### src/rtl/if3_predecode_redirect_if.sv
// IF3 predecode bus: fetch group and NLP prediction in, redirect/kill and NLP training out.
interface if3_predecode_redirect_if;
  logic        flush;
  logic        pause;
  logic        grp_valid;
  logic [31:0] grp_pc;
  logic [31:0] inst0;
  logic [31:0] inst1;
  logic        nlp_taken0;
  logic        nlp_taken1;
  logic [31:0] nlp_target0;
  logic [31:0] nlp_target1;
  logic        redirect;
  logic [31:0] redirectPC;
  logic        kill1;
  logic        wait_ds;
  logic        nlp_upd_valid;
  logic [31:0] nlp_upd_pc;
  logic [31:0] nlp_upd_target;
  logic        nlp_upd_taken;

  modport master (
    output flush, pause, grp_valid, grp_pc, inst0, inst1,
    output nlp_taken0, nlp_taken1, nlp_target0, nlp_target1,
    input  redirect, redirectPC, kill1, wait_ds,
    input  nlp_upd_valid, nlp_upd_pc, nlp_upd_target, nlp_upd_taken
  );

  modport slave (
    input  flush, pause, grp_valid, grp_pc, inst0, inst1,
    input  nlp_taken0, nlp_taken1, nlp_target0, nlp_target1,
    output redirect, redirectPC, kill1, wait_ds,
    output nlp_upd_valid, nlp_upd_pc, nlp_upd_target, nlp_upd_taken
  );
endinterface

### src/rtl/if3_predecode_redirect.sv
// IF3 predecoder: checks a two-slot fetch group against NLP predictions, redirects IF0
// (respecting the MIPS delay slot) and emits a one-cycle NLP training pulse.
module if3_predecode_redirect #(
  parameter bit FIX_COND_TARGET = 1'b1,
  parameter bit FIX_J_MISS      = 1'b1
) (
  input logic                     clk,
  input logic                     rst,
  if3_predecode_redirect_if.slave bus
);

  typedef enum logic [0:0] {StIdle, StWaitDs} state_e;

  typedef struct packed {
    logic        ctrl;
    logic        fp;
    logic        err;
    logic [31:0] tgt;
  } slot_t;

  function automatic slot_t eval_slot(input logic [31:0] inst, input logic [31:0] pc,
                                      input logic [31:0] fall, input logic [31:0] nlp_tgt,
                                      input logic nlp_tk);
    slot_t       s;
    logic [5:0]  op;
    logic [31:0] pc4, t;
    logic        is_j, is_cond, is_ind, fix_j, fix_c;
    op      = inst[31:26];
    pc4     = pc + 32'd4;
    is_j    = (op == 6'h02) || (op == 6'h03);
    // REGIMM only counts as a branch for rt = 0..3
    is_cond = (op[5:2] == 4'h1) || ((op == 6'h01) && (inst[20:18] == 3'b000));
    is_ind  = (op == 6'h00) && (inst[5:1] == 5'b00100);
    t       = is_j ? {pc4[31:28], inst[25:0], 2'b00}
                   : pc4 + {{14{inst[15]}}, inst[15:0], 2'b00};
    fix_j   = is_j && ((!nlp_tk && FIX_J_MISS) || (nlp_tk && (nlp_tgt != t)));
    fix_c   = is_cond && nlp_tk && FIX_COND_TARGET && (nlp_tgt != t);
    s.ctrl  = is_j || is_cond || is_ind;
    s.fp    = !s.ctrl && nlp_tk;
    s.err   = s.fp || fix_j || fix_c;
    s.tgt   = s.fp ? fall : t;
    return s;
  endfunction

  state_e      state_q, state_d;
  logic [31:0] ds_target_q, ds_target_d;
  logic        upd_valid_q, upd_valid_d;
  logic [31:0] upd_pc_q, upd_pc_d;
  logic [31:0] upd_target_q, upd_target_d;
  logic        upd_taken_q, upd_taken_d;

  logic        acc;
  logic [31:0] pc0, pc1, fall;
  slot_t       s0, s1;
  logic        take0, take1;

  assign acc  = bus.grp_valid && !bus.pause && !bus.flush && !rst;
  assign pc0  = {bus.grp_pc[31:3], 3'b000};
  assign pc1  = {bus.grp_pc[31:3], 3'b100};
  assign fall = pc0 + 32'd8;
  assign s0   = eval_slot(bus.inst0, pc0, fall, bus.nlp_target0, bus.nlp_taken0);
  assign s1   = eval_slot(bus.inst1, pc1, fall, bus.nlp_target1, bus.nlp_taken1);

  // Slot1 is skipped when slot0 errs or is a clean control op (slot1 is then its delay slot)
  assign take0 = !bus.grp_pc[2] && s0.err;
  assign take1 = (bus.grp_pc[2] || (!s0.err && !s0.ctrl)) && s1.err;

  always_ff @(posedge clk) begin
    if (rst) begin
      state_q      <= StIdle;
      ds_target_q  <= '0;
      upd_valid_q  <= 1'b0;
      upd_pc_q     <= '0;
      upd_target_q <= '0;
      upd_taken_q  <= 1'b0;
    end else begin
      state_q      <= state_d;
      ds_target_q  <= ds_target_d;
      upd_valid_q  <= upd_valid_d;
      upd_pc_q     <= upd_pc_d;
      upd_target_q <= upd_target_d;
      upd_taken_q  <= upd_taken_d;
    end
  end

  always_comb begin
    state_d      = state_q;
    ds_target_d  = ds_target_q;
    upd_valid_d  = 1'b0;
    upd_pc_d     = '0;
    upd_target_d = '0;
    upd_taken_d  = 1'b0;
    if (bus.flush) begin
      state_d     = StIdle;
      ds_target_d = '0;
    end else if (acc) begin
      unique case (state_q)
        StIdle: begin
          if (take1 && !s1.fp) begin
            state_d     = StWaitDs;
            ds_target_d = s1.tgt;
          end
          if (take0 || take1) begin
            upd_valid_d  = 1'b1;
            upd_pc_d     = take0 ? pc0 : pc1;
            upd_target_d = take0 ? s0.tgt : s1.tgt;
            upd_taken_d  = take0 ? !s0.fp : !s1.fp;
          end
        end
        StWaitDs: state_d = StIdle;
        default:  state_d = StIdle;
      endcase
    end
  end

  always_comb begin
    bus.redirect   = 1'b0;
    bus.redirectPC = '0;
    bus.kill1      = 1'b0;
    if (acc) begin
      if (state_q == StWaitDs) begin
        bus.redirect   = 1'b1;
        bus.redirectPC = ds_target_q;
        bus.kill1      = 1'b1;
      end else if (take0) begin
        bus.redirect   = 1'b1;
        bus.redirectPC = s0.tgt;
      end else if (take1 && s1.fp) begin
        bus.redirect   = 1'b1;
        bus.redirectPC = fall;
      end
    end
  end

  assign bus.wait_ds        = (state_q == StWaitDs);
  assign bus.nlp_upd_valid  = upd_valid_q;
  assign bus.nlp_upd_pc     = upd_pc_q;
  assign bus.nlp_upd_target = upd_target_q;
  assign bus.nlp_upd_taken  = upd_taken_q;

endmodule
### src/flat_wrapper.sv
// flat-port wrapper written by rule: the top's interface ports become plain ports
module if3_predecode_redirect_flat 
#(
  parameter bit FIX_COND_TARGET = 1'b1,
  parameter bit FIX_J_MISS      = 1'b1
)
  (clk, rst, bus_flush, bus_pause, bus_grp_valid, bus_grp_pc, bus_inst0, bus_inst1, bus_nlp_taken0, bus_nlp_taken1, bus_nlp_target0, bus_nlp_target1, bus_redirect, bus_redirectPC, bus_kill1, bus_wait_ds, bus_nlp_upd_valid, bus_nlp_upd_pc, bus_nlp_upd_target, bus_nlp_upd_taken);
  if3_predecode_redirect_if bus_i ();
  input logic clk;
  input logic rst;
  input wire logic [$bits(bus_i.flush)-1:0] bus_flush;
  input wire logic [$bits(bus_i.pause)-1:0] bus_pause;
  input wire logic [$bits(bus_i.grp_valid)-1:0] bus_grp_valid;
  input wire logic [$bits(bus_i.grp_pc)-1:0] bus_grp_pc;
  input wire logic [$bits(bus_i.inst0)-1:0] bus_inst0;
  input wire logic [$bits(bus_i.inst1)-1:0] bus_inst1;
  input wire logic [$bits(bus_i.nlp_taken0)-1:0] bus_nlp_taken0;
  input wire logic [$bits(bus_i.nlp_taken1)-1:0] bus_nlp_taken1;
  input wire logic [$bits(bus_i.nlp_target0)-1:0] bus_nlp_target0;
  input wire logic [$bits(bus_i.nlp_target1)-1:0] bus_nlp_target1;
  output wire logic [$bits(bus_i.redirect)-1:0] bus_redirect;
  output wire logic [$bits(bus_i.redirectPC)-1:0] bus_redirectPC;
  output wire logic [$bits(bus_i.kill1)-1:0] bus_kill1;
  output wire logic [$bits(bus_i.wait_ds)-1:0] bus_wait_ds;
  output wire logic [$bits(bus_i.nlp_upd_valid)-1:0] bus_nlp_upd_valid;
  output wire logic [$bits(bus_i.nlp_upd_pc)-1:0] bus_nlp_upd_pc;
  output wire logic [$bits(bus_i.nlp_upd_target)-1:0] bus_nlp_upd_target;
  output wire logic [$bits(bus_i.nlp_upd_taken)-1:0] bus_nlp_upd_taken;
  assign bus_i.flush = bus_flush;
  assign bus_i.pause = bus_pause;
  assign bus_i.grp_valid = bus_grp_valid;
  assign bus_i.grp_pc = bus_grp_pc;
  assign bus_i.inst0 = bus_inst0;
  assign bus_i.inst1 = bus_inst1;
  assign bus_i.nlp_taken0 = bus_nlp_taken0;
  assign bus_i.nlp_taken1 = bus_nlp_taken1;
  assign bus_i.nlp_target0 = bus_nlp_target0;
  assign bus_i.nlp_target1 = bus_nlp_target1;
  assign bus_redirect = bus_i.redirect;
  assign bus_redirectPC = bus_i.redirectPC;
  assign bus_kill1 = bus_i.kill1;
  assign bus_wait_ds = bus_i.wait_ds;
  assign bus_nlp_upd_valid = bus_i.nlp_upd_valid;
  assign bus_nlp_upd_pc = bus_i.nlp_upd_pc;
  assign bus_nlp_upd_target = bus_i.nlp_upd_target;
  assign bus_nlp_upd_taken = bus_i.nlp_upd_taken;
  if3_predecode_redirect #(.FIX_COND_TARGET(FIX_COND_TARGET), .FIX_J_MISS(FIX_J_MISS)) u_core (.clk(clk), .rst(rst), .bus(bus_i));
endmodule
### config.mk
export PLATFORM = asap7
export DESIGN_NAME = if3_predecode_redirect_flat
export DESIGN_NICKNAME = d
export VERILOG_FILES = /design/src/rtl/if3_predecode_redirect_if.sv /design/src/rtl/if3_predecode_redirect.sv /design/src/flat_wrapper.sv
export SDC_FILE = /design/constraint.sdc
export NUM_CORES = 1
export LEC_CHECK = 0
export BUFFER_PORTS_ARGS = -buffer_cell BUFx2_ASAP7_75t_R
export CAP_MARGIN = 10
export CORE_MARGIN = 0.75
export CORE_UTILIZATION = 45
export CORNER = BC
export DETAILED_ROUTE_END_ITERATION = 10
export MAX_ROUTING_LAYER = M5
export PLACE_DENSITY = 0.77
export REMOVE_ABC_BUFFERS = 1
export SETUP_SLACK_MARGIN = 10.0
export SYNTH_ARGS = -nofsm -noshare
export SYNTH_HDL_FRONTEND = slang
export SYNTH_SLANG_ARGS = --single-unit
### constraint.sdc
# times in ps, capacitances in fF
create_clock -name clk -period 1360 [get_ports clk]
set_input_delay 272 -clock clk [delete_from_list [all_inputs] [get_ports clk]]
set_output_delay 272 -clock clk [all_outputs]
set_load 1 [all_outputs]
Word-level counts from Yosys, hierarchy flattened
Index checks and enable logic that the tools add are counted.

cells by class
  $add $sub $neg = 5
  equal/unequal tests = 12
  muxes and demuxes = 20
  bitwise logic cells = 3
  reduce and logical (&&, ||, !) cells = 57

operators by type and width
  cell                   count
  $mux 32                9
  $add 32x3->32 const B  2
  $add 32x32->32         2
  $ne 32x32->1           2
  $add 32x4->32 const B  1
  $eq 6x2->1 const B     4
  $logic_and 1x1->1      22
  $logic_or 1x1->1       16
  $eq 6x1->1 const B     2
  $logic_not 6->1        2
  $logic_not 1->1        11
  $eq 5x3->1 const B     2
  $mux 1                 9
  $eq 4x1->1 const B     2
  $logic_not 3->1        2
  $reduce_or 5->1        1
  $reduce_or 4->1        1
  $mux 3                 1
  $not 1->1              3
  $reduce_and 3->1       1
  $pmux 1 s2             1
  $reduce_or 2->1        1

word-level totals
  bits in registers = 99
  bits of input ports = 167
  output and inout bits = 101
  logic and storage cells = 103

Longest topological paths before layout
Gate-level depths: netlist of the first run.

  depth in word-level cells = 18
  depth in mapped cells = 19
  gate-level depth less buffers = 17

Least setup slack after synthesis of the first run
Ideal clock, no wire load.

  kind = input to output
  from = in bus_inst0[8]
  to = out bus_redirectPC[24]
  data arrival time = 676.4 ps
  slack = 411.6 ps
  stages = 17
  path through = BUFx2 -> XOR2x2 -> AND3x1 -> AO221x1 -> AOI21x1 -> OA211x2 -> XOR2x2 -> XNOR2x2 -> OR4x1 -> OR4x1 -> OR5x1 -> BUFx2 -> AND2x2 -> BUFx2 -> OA211x2 -> AO21x1 -> AO22x1

between the ends
  word-level cells in the longest chain between the ends = 17

RTL lines
  item                            RTL line                                                    RTL
  from (decl)                     flat_wrapper.sv:15                                          input wire logic [$bits(bus_i.inst0)-1:0] bus_inst0;
  $add 32x32->32                  if3_predecode_redirect.sv:35                                : pc4 + {{14{inst[15]}}, inst[15:0], 2'b00};
  $mux 32 *                       if3_predecode_redirect.sv:34                                t = is_j ? {pc4[31:28], inst[25:0], 2'b00}
  $ne 32x32->1                    if3_predecode_redirect.sv:36, if3_predecode_redirect.sv:37
  $logic_and 1x1->1               if3_predecode_redirect.sv:36                                fix_j = is_j && ((!nlp_tk && FIX_J_MISS) || (nlp_tk && (nlp_tgt != t)));
  $logic_or 1x1->1                if3_predecode_redirect.sv:36
  $logic_and 1x1->1               if3_predecode_redirect.sv:36
  $logic_or 1x1->1 (2 in series)  if3_predecode_redirect.sv:40                                s.err = s.fp || fix_j || fix_c;
  $logic_not 1->1                 if3_predecode_redirect.sv:66                                assign take1 = (bus.grp_pc[2] || (!s0.err && !s0.ctrl)) && s1.err;
  $logic_and 1x1->1               if3_predecode_redirect.sv:66
  $logic_or 1x1->1                if3_predecode_redirect.sv:66
  $logic_and 1x1->1               if3_predecode_redirect.sv:66
  $logic_and 1x1->1               if3_predecode_redirect.sv:128                               end else if (take1 && s1.fp) begin
  $mux 32                         if3_predecode_redirect.sv:128
  $mux 32 *                       if3_predecode_redirect.sv:125                               end else if (take0) begin
  $mux 32 *                       if3_predecode_redirect.sv:121                               if (state_q == StWaitDs) begin
  $mux 32 *                       if3_predecode_redirect.sv:120                               if (acc) begin
  to (decl)                       flat_wrapper.sv:22                                          output wire logic [$bits(bus_i.redirectPC)-1:0] bus_redirectPC;

Mark *: on every way between the ends. The rest lies on a longest branch, timed or not.

Final worst setup path of the first run
  from = in bus_inst0[28]
  to = out bus_redirectPC[28]

between the ends
  word-level cells in the longest chain between the ends = 18

RTL lines
  item                                                          RTL line
  $eq 6x2->1 / $eq 6x1->1 (equally long branches)               if3_predecode_redirect.sv:30, if3_predecode_redirect.sv:32
  $logic_or 1x1->1 / $logic_and 1x1->1 (equally long branches)  if3_predecode_redirect.sv:30, if3_predecode_redirect.sv:32
  $mux 32 / $logic_or 1x1->1 (equally long branches)            if3_predecode_redirect.sv:34, if3_predecode_redirect.sv:32
  $ne 32x32->1 / $logic_or 1x1->1 (equally long branches)       if3_predecode_redirect.sv:36, if3_predecode_redirect.sv:37, if3_predecode_redirect.sv:38
  $logic_and 1x1->1 / $logic_or 1x1->1 (equally long branches)  if3_predecode_redirect.sv:36, if3_predecode_redirect.sv:38
  $logic_or 1x1->1 / $logic_not 1->1 (equally long branches)    if3_predecode_redirect.sv:36, if3_predecode_redirect.sv:39, if3_predecode_redirect.sv:66
  $logic_and 1x1->1, on equally long branches                   if3_predecode_redirect.sv:36, if3_predecode_redirect.sv:39
  $logic_or 1x1->1 (2 in series)                                if3_predecode_redirect.sv:40
  $logic_not 1->1                                               if3_predecode_redirect.sv:66
  $logic_and 1x1->1                                             if3_predecode_redirect.sv:66
  $logic_or 1x1->1                                              if3_predecode_redirect.sv:66
  $logic_and 1x1->1                                             if3_predecode_redirect.sv:66
  $logic_and 1x1->1                                             if3_predecode_redirect.sv:128
  $mux 32                                                       if3_predecode_redirect.sv:128
  $mux 32 *                                                     if3_predecode_redirect.sv:125
  $mux 32 *                                                     if3_predecode_redirect.sv:121
  $mux 32 *                                                     if3_predecode_redirect.sv:120

Marks and branches as above.

==> results of run 1 <==
-- path summary, 6_finish.rpt --
kind	end	slack, ps	cells past startpoint
worst max-delay path	bus_redirectPC[28]	197	16
worst min-delay path	u_core.ds_target_q[29]$_SDFFE_PP0P_	45	2
worst max register to register	u_core.ds_target_q[28]$_SDFFE_PP0P_	999	6
worst min register to register	u_core.ds_target_q[29]$_SDFFE_PP0P_	45	2
-- worst register-to-register path, stage by stage (launching register included) --
cell	delay, ps
DFFHQNx1_ASAP7_75t_R	46
NAND2x1_ASAP7_75t_R	29
NOR2x1_ASAP7_75t_R	24
NAND2x1_ASAP7_75t_R	18
AO31x2_ASAP7_75t_R	58
INVx1_ASAP7_75t_R	125
AO21x1_ASAP7_75t_R	60
-- synthesized netlist by cell type (all sizes together) (25+ instances only) --
cell type / n / area share, %
AND4: 57 / 2.8
AO22: 39 / 2.5
AO21: 153 / 6.5
OAI21: 57 / 3.2
NAND2: 98 / 4.2
BUF: 146 / 5.4
INV: 193 / 4.1
AND2: 120 / 5.1
OA211: 62 / 3.5
DFFHQN: 93 / 13
XOR2: 53 / 4.1
OA21: 84 / 4.1
AND3: 113 / 4.8
NOR2: 92 / 3.9
OR4: 46 / 2.3
AND5: 25 / 1.7
OR5: 28 / 1.6
OR3: 88 / 3.7
AOI21: 37 / 2.1
OR2: 44 / 1.9
XNOR2: 125 / 9.7
-- state kept, by name, summed over array words and instances (netlist names) --
| signal | cells |
|---|---|
| u_core.bus.nlp_upd_target | 30 |
| u_core.bus.nlp_upd_pc | 30 |
| u_core.bus.wait_ds | 1 |
| u_core.bus.nlp_upd_valid | 1 |
| u_core.bus.nlp_upd_taken | 1 |
| u_core.ds_target_q | 30 |
-- layout make-up --
class | instances | area share [%]
clock buffers | 10 | 0.9011
clock inverters | 5 | 0.3200
inverters | 193 | 3.781
multi-input cells | 1448 | 71.98
flip-flops and latches | 93 | 12.15
well taps | 158 | 2.063
tie cells | 6 | 0.1175
repair buffers | 265 | 8.691
-- cells by family (layout without fill, tap and decap cells) --
logic type	count (synthesis)	in the layout
XOR/XNOR	178	178
flip-flops	93	93
other	1	6
adder cells (fa/ha/maj)	13	13
AND/OR/NAND/NOR	729	729
buffers and inverters	339	473
AO/OA/AOI/OAI	528	528
-- through the flow --
step                worst slack (ps)  util [%]  cell area [um^2]  std cells  total power [mW]
detailed placement             210.2     48.23             220.6       2163            0.3231
finish                         196.7     48.83             223.3       2178            0.4100
global placement               212.0     48.23             220.6       2163            0.3206
global route                   191.6     48.83             223.3       2178            0.4208
floorplan                      308.9         -             196.5       1740            0.2760
CTS                            209.2     48.83             223.3       2178            0.4083
-- metal layers --
metal  vias up  GRT usage (%)  routed length [um]
M1        6919              -                   -
M4         217          3.776                 734
M7           -              -                   0
M6           0              -                   0
M3        1462          26.92                2895
M5           0          3.293                 196
M2        9932          30.84                2215
-- report_power, final --
group	leakage, nW	internal [mW]	switching [mW]	total, mW
clock	2.22	0.0427	0.0450	0.0877
sequential	15.3	0.105	0.000330	0.105
combinational	134	0.107	0.110	0.217
==> Implementation_results.wiki, run 1 <==
{| class="wikitable"
! Metric !! Value
|-
| Slew of the pin with the lowest slew margin || 239.7 ps
|-
| Main synth FF type || DFFHQNx1_ASAP7_75t_R
|-
| Total of cells resized after clock tree synthesis || 0
|-
| Reg2reg start || u_core.bus.wait_ds$_SDFFE_PP0P_
|-
| Vias in the first global route || 16590
|-
| Number of buffers inserted by hold repair at cts || 0
|-
| Global-route usage over all layers || ~17%
|-
| Initial core utilization || 45.37%
|-
| Post-CTS Setup Bufs || 0
|-
| Estimated wirelength of the detail-placed design || about 4700 um
|-
| Max frequency || 859.6 MHz
|-
| Cells along the critical path || BUFx2 -> OR4x1 -> OR2x2 -> NAND2x1 -> OA21x2 -> XOR2x2 -> OR5x1 -> OR5x1 -> OR5x1 -> OR4x1 -> OR5x1 -> AND2x2 -> OA211x2 -> AO21x1 -> AO22x1 -> BUFx2
|-
| Source of the critical timing path || bus_inst0[28]
|-
| Synthesized-area fraction occupied by ao, oa, aoi and oai cells || between 20% and 30%
|-
| Dominant combinational cell family by area after synthesis || simple AND/OR/NAND/NOR gates
|-
| Clock input transition at the sequential cells of the worst setup and hold paths || 16 ps
|-
| Yosys warnings || 1
|-
| Mean post-synth cell area || 0.1103 um^2
|-
| TritonCTS clock tree || done
|-
| Number of synthesized register bits || 93
|-
| Remaining antenna violation count after routing || 0
|-
| P per Cell Area || 1836 nW/um^2
|-
| Synth-to-Final Area Change || 7.625%
|-
| Dominant cell type by count on the critical path || OR5x1_ASAP7_75t_R
|-
| Simple-Gate Fraction of Synth Area || between 30% and 40%
|-
| Portion of the post-synthesis area used by sequential elements || about an eighth
|-
| Max-Cap Viols || 0
|-
| Vert. Die Dim || 22.97 um
|-
| Insertion delay to the later sink of the worst-skew pair || 45 ps
|-
| Critical-path maximum fanout || between 50 and 60
|-
| Path category of the worst min-delay check || reg2reg
|-
| Setup crit start kind || input port
|-
| Footprint of the multi-input gates || 160.7 um^2
|-
| Proportion of layout cells with a drive suffix above 1 || 39.90%
|-
| H-tree Lvls || 3
|-
| Vias per cell || about 8.5
|-
| Post-synthesis instance total || approximately 1900
|-
| Number of top-level pins || 268
|-
| Xor-xnor portion of the synthesized cell area || 13.77%
|-
| Final min period || 1163 ps
|-
| Tightest slew margin relative to the limit || 25.09%
|-
| Root buffer selected by CTS || BUFx8_ASAP7_75t_R
|-
| Total count of max-transition violations in the final report || 0
|-
| Crit path max-delay family || simple AND/OR/NAND/NOR gates
|-
| Fraction of registers with async set or reset after synthesis || 0%
|-
| Die extent in x || approximately 23 um
|-
| CTS sink count || slightly above 90
|-
| Final Hold Vio Count || 0
|-
| Status || finished, final reports clean
|-
| Cell with the largest stage delay on the worst path || AND2x2_ASAP7_75t_R
|-
| Placement Rows || 79
|-
| Peak supply drop || 0.0009017 V
|-
| Accumulated negative setup slack || 0 ps
|-
| Length of the first detailed-routing pass in iterations || 4
|-
| Maximum clock skew at final layout || 2.228 ps
|-
| Setup repair after global routing missed its margin || no
|-
| Number of nets in the final layout || 2186
|-
| Worst path arrival time || 891 ps
|-
| Port-buffer cells || 259
|-
| DR vias || 18530
|-
| Last weighted congestion value of the routability-driven placer || 0.6691
|-
| Post-route DRC violation count || 0
|-
| Kind of end point of the critical path || output pin
|-
| Storage cell area || 27.12 um^2
|-
| Routed len/inst || 2.774 um
|-
| Final global-route overflow total || 0
|-
| CTS buffer count || 9
|-
| Setup Crit Path Kind || in2out
|-
| Global-route wire length before repair || 8986 um
|-
| Buffers plus inverters on the worst setup path || 2
|-
| Pin count of the biggest net entering global routing || 62
|-
| Max stage delay on crit path || 76 ps
|-
| Leading cell type in the layout, fill and taps excluded || BUFx2_ASAP7_75t_R
|-
| Violation count after the first detailed-route iteration || about 440
|-
| Adder and majority cell fraction of the synthesized area || 0.9277%
|-
| Final period utilization || 85.54%
|-
| Data required time of the critical path || 1088 ps
|-
| Count of distinct cell types in the synthesized netlist || 43
|-
| Post-Route WL || 6042 um
|-
| Hold wc startpoint || u_core.ds_target_q[29]$_SDFFE_PP0P_
|-
| Final antenna diode count || 0
|-
| Most frequent cells in the layout || 259 x BUFx2_ASAP7_75t_R, 193 x INVx1_ASAP7_75t_R, 153 x AO21x1_ASAP7_75t_R
|-
| Die outline area || 527.7 um^2
|-
| Filler Cell Count || 2398
|-
| Setup Viol. Count Final || 0
|-
| Final-layout worst hold slack || 45.34 ps
|-
| Leak pwr || about 150 nW
|-
| Cell area after synthesis || 207.5 um^2
|-
| Std-Cell Core Area || 457.3 um^2
|-
| Number of buffers on the longest clock path || 2
|}
Power figures use the tool's default switching activity.
==> run 2, diff against run 1 <==
--- a/config.mk
+++ b/config.mk
@@ -8,11 +8,11 @@
 export BUFFER_PORTS_ARGS = -buffer_cell BUFx2_ASAP7_75t_R
 export CAP_MARGIN = 10
 export CORE_MARGIN = 0.75
-export CORE_UTILIZATION = 45
+export CORE_UTILIZATION = 47
 export CORNER = BC
 export DETAILED_ROUTE_END_ITERATION = 10
 export MAX_ROUTING_LAYER = M5
-export PLACE_DENSITY = 0.77
+export PLACE_DENSITY = 0.8
 export REMOVE_ABC_BUFFERS = 1
 export SETUP_SLACK_MARGIN = 10.0
 export SYNTH_ARGS = -nofsm -noshare
==> Implementation_results.wiki, run 2 (synthesis gave the netlist of run 1 again) <==
{| class="wikitable"
! Metric !! Value
|-
| Die extent in x || between 20 and 25 um
|-
| Final period utilization || a little under nine tenths
|-
| P per Cell Area || 1820 nW/um^2
|-
| Std-Cell Core Area || 435.6 um^2
|-
| Storage cell area || between 20 and 30 um^2
|-
| H-tree Lvls || 3
|-
| Tightest slew margin relative to the limit || 18.15%
|-
| Total count of max-transition violations in the final report || 0
|-
| Path category of the worst min-delay check || reg2reg
|-
| Global-route usage over all layers || ~18%
|-
| Setup crit start kind || input port
|-
| TritonCTS clock tree || done
|-
| Placement Rows || 77
|-
| Leak pwr || 151.5 nW
|-
| Final antenna diode count || 0
|-
| Final global-route overflow total || 0
|-
| Die outline area || 506.7 um^2
|-
| Most frequent cells in the layout || 259 x BUFx2_ASAP7_75t_R, 193 x INVx1_ASAP7_75t_R, 153 x AO21x1_ASAP7_75t_R
|-
| Post-CTS Setup Bufs || 0
|-
| Kind of end point of the critical path || output pin
|-
| Routed len/inst || 2.720 um
|-
| Root buffer selected by CTS || BUFx4_ASAP7_75t_R
|-
| Number of buffers on the longest clock path || 2
|-
| Vias in the first global route || between 15000 and 20000
|-
| CTS sink count || just over 90
|-
| Post-Route WL || between 5000 and 6000 um
|-
| Post-Place Setup Slack || 208.0 ps
|-
| Count of placed standard cells in the final layout, fillers left out || 2175
|-
| Post-route DRC violation count || 0
|-
| Initial core utilization || roughly 48%
|-
| Number of nets in the final layout || 2186
|-
| Utilization after layout || roughly half
|-
| Data required time of the critical path || approximately 1100 ps
|-
| Critical-path maximum fanout || 52
|-
| Vert. Die Dim || 22.51 um
|-
| Final Hold Vio Count || 0
|-
| Length of the first detailed-routing pass in iterations || 4
|-
| Setup repair after global routing missed its margin || no
|-
| Setup Viol. Count Final || 0
|-
| Max frequency || approximately 860 MHz
|-
| Slew of the pin with the lowest slew margin || 261.9 ps
|-
| Accumulated negative setup slack || 0 ps
|-
| Filler Cell Count || between 2000 and 2500
|-
| Number of top-level pins || 268
|-
| Synth-to-Final Area Change || 7.703%
|-
| Setup Crit Path Kind || in2out
|-
| DR vias || 18480
|-
| Maximum clock skew at final layout || 2.644 ps
|-
| Last weighted congestion value of the routability-driven placer || 0.6710
|-
| Port-buffer cells || 259
|-
| Status || finished, final reports clean
|-
| Pin count of the biggest net entering global routing || 54
|-
| Global-route wire length before repair || 8823 um
|-
| Insertion delay to the later sink of the worst-skew pair || 54 ps
|-
| Peak supply drop || about 0.0014 V
|-
| Total of cells resized after clock tree synthesis || 0
|-
| Violation count after the first detailed-route iteration || 402
|-
| Smallest setup slack after layout || 196.9 ps
|-
| Cells after DPL || between 2000 and 2500
|-
| Remaining antenna violation count after routing || 0
|-
| Vias per cell || 8.497
|-
| CTS buffer count || 9
|-
| Footprint of the multi-input gates || 160.7 um^2
|-
| Final min period || 1163 ps
|-
| Max-Cap Viols || 0
|-
| Clock input transition at the sequential cells of the worst setup and hold paths || 23 ps
|-
| Leading cell type in the layout, fill and taps excluded || BUFx2_ASAP7_75t_R
|-
| Proportion of layout cells with a drive suffix above 1 || 39.93%
|-
| Estimated wirelength of the detail-placed design || 4649 um
|-
| Worst path arrival time || just under 900 ps
|-
| Number of buffers inserted by hold repair at cts || 0
|}
==> run 2: changes by cell type in the layout (fill, tap and decap cells not counted) <==
| cell | change |
|---|---|
| BUFx24_ASAP7_75t_R | +1 |
| BUFx4_ASAP7_75t_R | +9 |
| BUFx4f_ASAP7_75t_R | +1 |
| BUFx8_ASAP7_75t_R | -9 |
| INVx6_ASAP7_75t_R | -1 |
| CKINVDCx5p33_ASAP7_75t_R | +2 |
| INVx3_ASAP7_75t_R | -2 |
==> run 2: metrics by stage <==
stage	instance area [um^2]	total power [mW]	hold WS (ps)
after global routing	223.4	0.4177	46.65
after detailed placement	220.4	0.3226	44.61
after CTS	223.4	0.4050	45.13
final	223.4	0.4066	45.54
after floorplan	196.5	0.2760	43.39
after global placement	220.4	0.3201	44.32
==> run 2: worst max-delay path, cell delays in order <==
cell and delay (ps):
BUFx2_ASAP7_75t_R 13, OR4x1_ASAP7_75t_R 47, OR2x2_ASAP7_75t_R 67, NAND2x1_ASAP7_75t_R 24, OA21x2_ASAP7_75t_R 24, XOR2x2_ASAP7_75t_R 21, OR5x1_ASAP7_75t_R 31, OR5x1_ASAP7_75t_R 34
OR5x1_ASAP7_75t_R 36, OR4x1_ASAP7_75t_R 30, OR5x1_ASAP7_75t_R 55, AND2x2_ASAP7_75t_R 71, OA211x2_ASAP7_75t_R 71, AO21x1_ASAP7_75t_R 17, AO22x1_ASAP7_75t_R 20, BUFx2_ASAP7_75t_R 15
==> run 2: power breakdown <==
part           switching, mW  internal [mW]
combinational          0.109          0.107
clock                 0.0452         0.0402
sequential          0.000341          0.104
total                  0.155          0.251
==> run 2: routing by layer <==
metal | routed length, um | GRT usage (%) | vias up
M3 | 2805 | 27.69 | 1581
M4 | 844 | 4.716 | 197
M5 | 184 | 3.263 | 0
M1 | - | - | 6921
M7 | 0 | - | -
M2 | 2080 | 30.85 | 9783
M6 | 0 | - | 0
==> run 2: area by class of cell <==
type                    instances  area share, %
well taps                     154          2.010
repair buffers                265          8.685
multi-input cells            1448          71.93
inverters                     193          3.778
tie cells                       6         0.1175
clock buffers                  12         0.8548
flip-flops and latches         93          12.14
clock inverters                 4         0.4894
==> run 2: final timing paths <==
path                                       startpoint  slack, ps  depth (start not counted)                             endpoint
hold reg to reg   u_core.ds_target_q[23]$_SDFFE_PP0P_         46                          2  u_core.ds_target_q[23]$_SDFFE_PP0P_
setup / recovery                        bus_inst0[28]        197                         16                   bus_redirectPC[29]
hold / removal    u_core.ds_target_q[23]$_SDFFE_PP0P_         46                          2  u_core.ds_target_q[23]$_SDFFE_PP0P_
setup reg to reg      u_core.bus.wait_ds$_SDFFE_PP0P_        994                          6  u_core.ds_target_q[28]$_SDFFE_PP0P_
==> run 3, diff against run 2 <==
--- a/config.mk
+++ b/config.mk
@@ -10,7 +10,9 @@
 export CORE_MARGIN = 0.75
 export CORE_UTILIZATION = 47
 export CORNER = BC
+export CTS_BUF_LIST = BUFx4_ASAP7_75t_R
 export DETAILED_ROUTE_END_ITERATION = 10
+export HOLD_SLACK_MARGIN = 12.0
 export MAX_ROUTING_LAYER = M5
 export PLACE_DENSITY = 0.8
 export REMOVE_ABC_BUFFERS = 1
==> Implementation_results.wiki, run 3 (synthesis gave the netlist of run 1 again) <==
{| class="wikitable"
! Metric !! Value
|-
| Status || finished, final reports clean
|-
| Global routing M4 resource utilization || 4.678%
|-
| Reg2reg start || u_core.bus.wait_ds$_SDFFE_PP0P_
|-
| Initial core utilization || around 48%
|-
| Cell with the largest stage delay on the worst path || OA211x2_ASAP7_75t_R
|-
| Final global-route overflow total || 0
|-
| Setup repair after global routing missed its margin || no
|-
| Std-Cell Core Area || 435.6 um^2
|-
| Total placed instance area || 220.4 um^2
|-
| Sum of M4 wire segment lengths after detailed routing || 829 um
|-
| Worst min-delay path endpoint || u_core.ds_target_q[23]$_SDFFE_PP0P_
|-
| Dominant cell type by count on the critical path || OR5x1_ASAP7_75t_R
|-
| Routed len/inst || roughly 2.7 um
|-
| Port-buffer cells || 259
|-
| Setup Crit Path Kind || in2out
|-
| Placement Rows || 77
|-
| Vert. Die Dim || 22.51 um
|-
| Cells along the critical path || BUFx2 -> OR4x1 -> OR2x2 -> NAND2x1 -> OA21x2 -> XOR2x2 -> OR5x1 -> OR5x1 -> OR5x1 -> OR4x1 -> OR5x1 -> AND2x2 -> OA211x2 -> AO21x1 -> AO22x1 -> BUFx2
|-
| Number of top-level pins || around 270
|-
| GR M3 Demand/Resource || between 20 and 30%
|-
| Data required time of the critical path || 1088 ps
|-
| Clock input transition at the sequential cells of the worst setup and hold paths || 23 ps
|-
| Number of buffers inserted by hold repair at cts || 0
|-
| Estimated wirelength of the detail-placed design || 4649 um
|-
| Final min period || 1169 ps
|-
| P per Cell Area || between 1500 and 2000 nW/um^2
|-
| Count of placed standard cells in the final layout, fillers left out || 2175
|-
| Kind of end point of the critical path || output pin
|-
| Total count of max-transition violations in the final report || 0
|-
| Global-route wire length before repair || 8819 um
|-
| Source of the critical timing path || bus_inst0[28]
|-
| Path depth of the worst reg2reg path || 6
|-
| Die extent in x || between 20 and 25 um
|-
| Setup Viol. Count Final || 0
|-
| Path category of the worst min-delay check || reg2reg
|-
| Leak pwr || 150.7 nW
|-
| Vias per cell || 8.458
|-
| Leading cell type in the layout, fill and taps excluded || BUFx2_ASAP7_75t_R
|-
| CTS sink count || 93
|-
| M2 usage || 30.89%
|-
| Last weighted congestion value of the routability-driven placer || 0.6710
|-
| Tightest slew margin relative to the limit || 18.74%
|-
| Remaining antenna violation count after routing || 0
|-
| Post-route DRC violation count || 0
|-
| Critical-path maximum fanout || 52
|-
| Violation count after the first detailed-route iteration || 386
|-
| Length of routed M3 wiring || 2806 um
|-
| TritonCTS clock tree || done
|-
| Cells after DPL || 2159
|-
| DR vias || 18400
|-
| Global-route usage over all layers || 17.78%
|-
| Total of cells resized after clock tree synthesis || 0
|-
| Length of the first detailed-routing pass in iterations || 4
|-
| Footprint of the multi-input gates || 160.7 um^2
|-
| Slew of the pin with the lowest slew margin || approximately 260 ps
|-
| Number of buffers on the longest clock path || 2
|-
| Die outline area || just over 500 um^2
|-
| Fin area || 222.7 um^2
|-
| R2R Setup Slk || 995 ps
|-
| Most frequent cells in the layout || 259 x BUFx2_ASAP7_75t_R, 193 x INVx1_ASAP7_75t_R, 153 x AO21x1_ASAP7_75t_R
|-
| Accumulated negative setup slack || 0 ps
|-
| H-tree Lvls || 3
|-
| Final antenna diode count || 0
|-
| Maximum clock skew at final layout || between 3 and 4 ps
|-
| Pin count of the biggest net entering global routing || 54
|-
| Insertion delay to the later sink of the worst-skew pair || approximately 56 ps
|-
| Setup crit start kind || input port
|-
| Final period utilization || 85.99%
|-
| Critical R2R Capture || u_core.ds_target_q[28]$_SDFFE_PP0P_
|-
| Wire length the detailed router placed on M2 || 2088 um
|-
| Peak supply drop || just under 0.0008 V
|-
| Post-Route WL || 5909 um
|-
| GRT busiest layer || M2
|-
| Final Hold Vio Count || 0
|-
| Root buffer selected by CTS || BUFx4_ASAP7_75t_R
|-
| Filler Cell Count || 2310
|-
| Hold wc startpoint || u_core.ds_target_q[23]$_SDFFE_PP0P_
|-
| Post-CTS Setup Bufs || 0
|-
| Number of nets in the final layout || 2186
|-
| Vias in the first global route || 16500
|-
| Max frequency || 855.1 MHz
|-
| Max stage delay on crit path || 73 ps
|-
| CTS buffer count || 9
|-
| Max-Cap Viols || 0
|-
| Worst path arrival time || 897 ps
|-
| Hold depth || 2
|-
| Proportion of layout cells with a drive suffix above 1 || 39.93%
|-
| Storage cell area || 27.12 um^2
|-
| Synth-to-Final Area Change || 7.337%
|}
## run 3: how the worst max path moves through the flow
stage / to / slack, ps / depth (start not counted)
after floorplan: bus_redirectPC[10] / 309 / 14
after global placement: bus_redirectPC[29] / 216 / 16
after detailed placement: bus_redirectPC[29] / 208 / 16
after CTS: bus_redirectPC[29] / 208 / 16
after global routing: bus_redirectPC[29] / 188 / 16
final: bus_redirectPC[29] / 191 / 16
## run 3: power by group
| group | internal [mW] | switching [mW] |
|---|---|---|
| Clock | 0.0201 | 0.0457 |
| Sequential | 0.104 | 0.000339 |
| Combinational | 0.107 | 0.110 |
## run 3: critical path, delay by kind of cell
family | cells | cell delay (ps)
and+or+nand+nor | 9 | 392
xor gates and xnor gates | 1 | 21
AOI/OAI and AO/OA | 4 | 134
buffers and inverters | 2 | 28
## run 3: layout make-up
class	instances	share of cell area [%]
multi-input combinational	1448	72.17
sequential	93	12.18
timing repair buffer	265	8.715
inverter	193	3.791
tap	154	2.017
clock inverter	7	0.5958
clock buffer	9	0.4125
tie	6	0.1179
## run 3: per-layer routing
metal,share of wire (%),up-vias
M1,-,6921
M7,0,-
M4,14,204
M3,47,1519
M6,0,0
M5,3.1,0
M2,35,9752
## run 3: per-stage QoR
step                util (%)  power (mW)  setup WS [ps]  hold WS (ps)
floorplan                  -      0.2760          308.9         43.39
global route           51.12      0.3978          187.5         46.65
finish                 51.12      0.3872          190.6         45.54
global placement       50.61      0.3201          215.7         44.32
CTS                    51.12      0.3850          207.8         45.13
detailed placement     50.61      0.3226          208.0         44.61
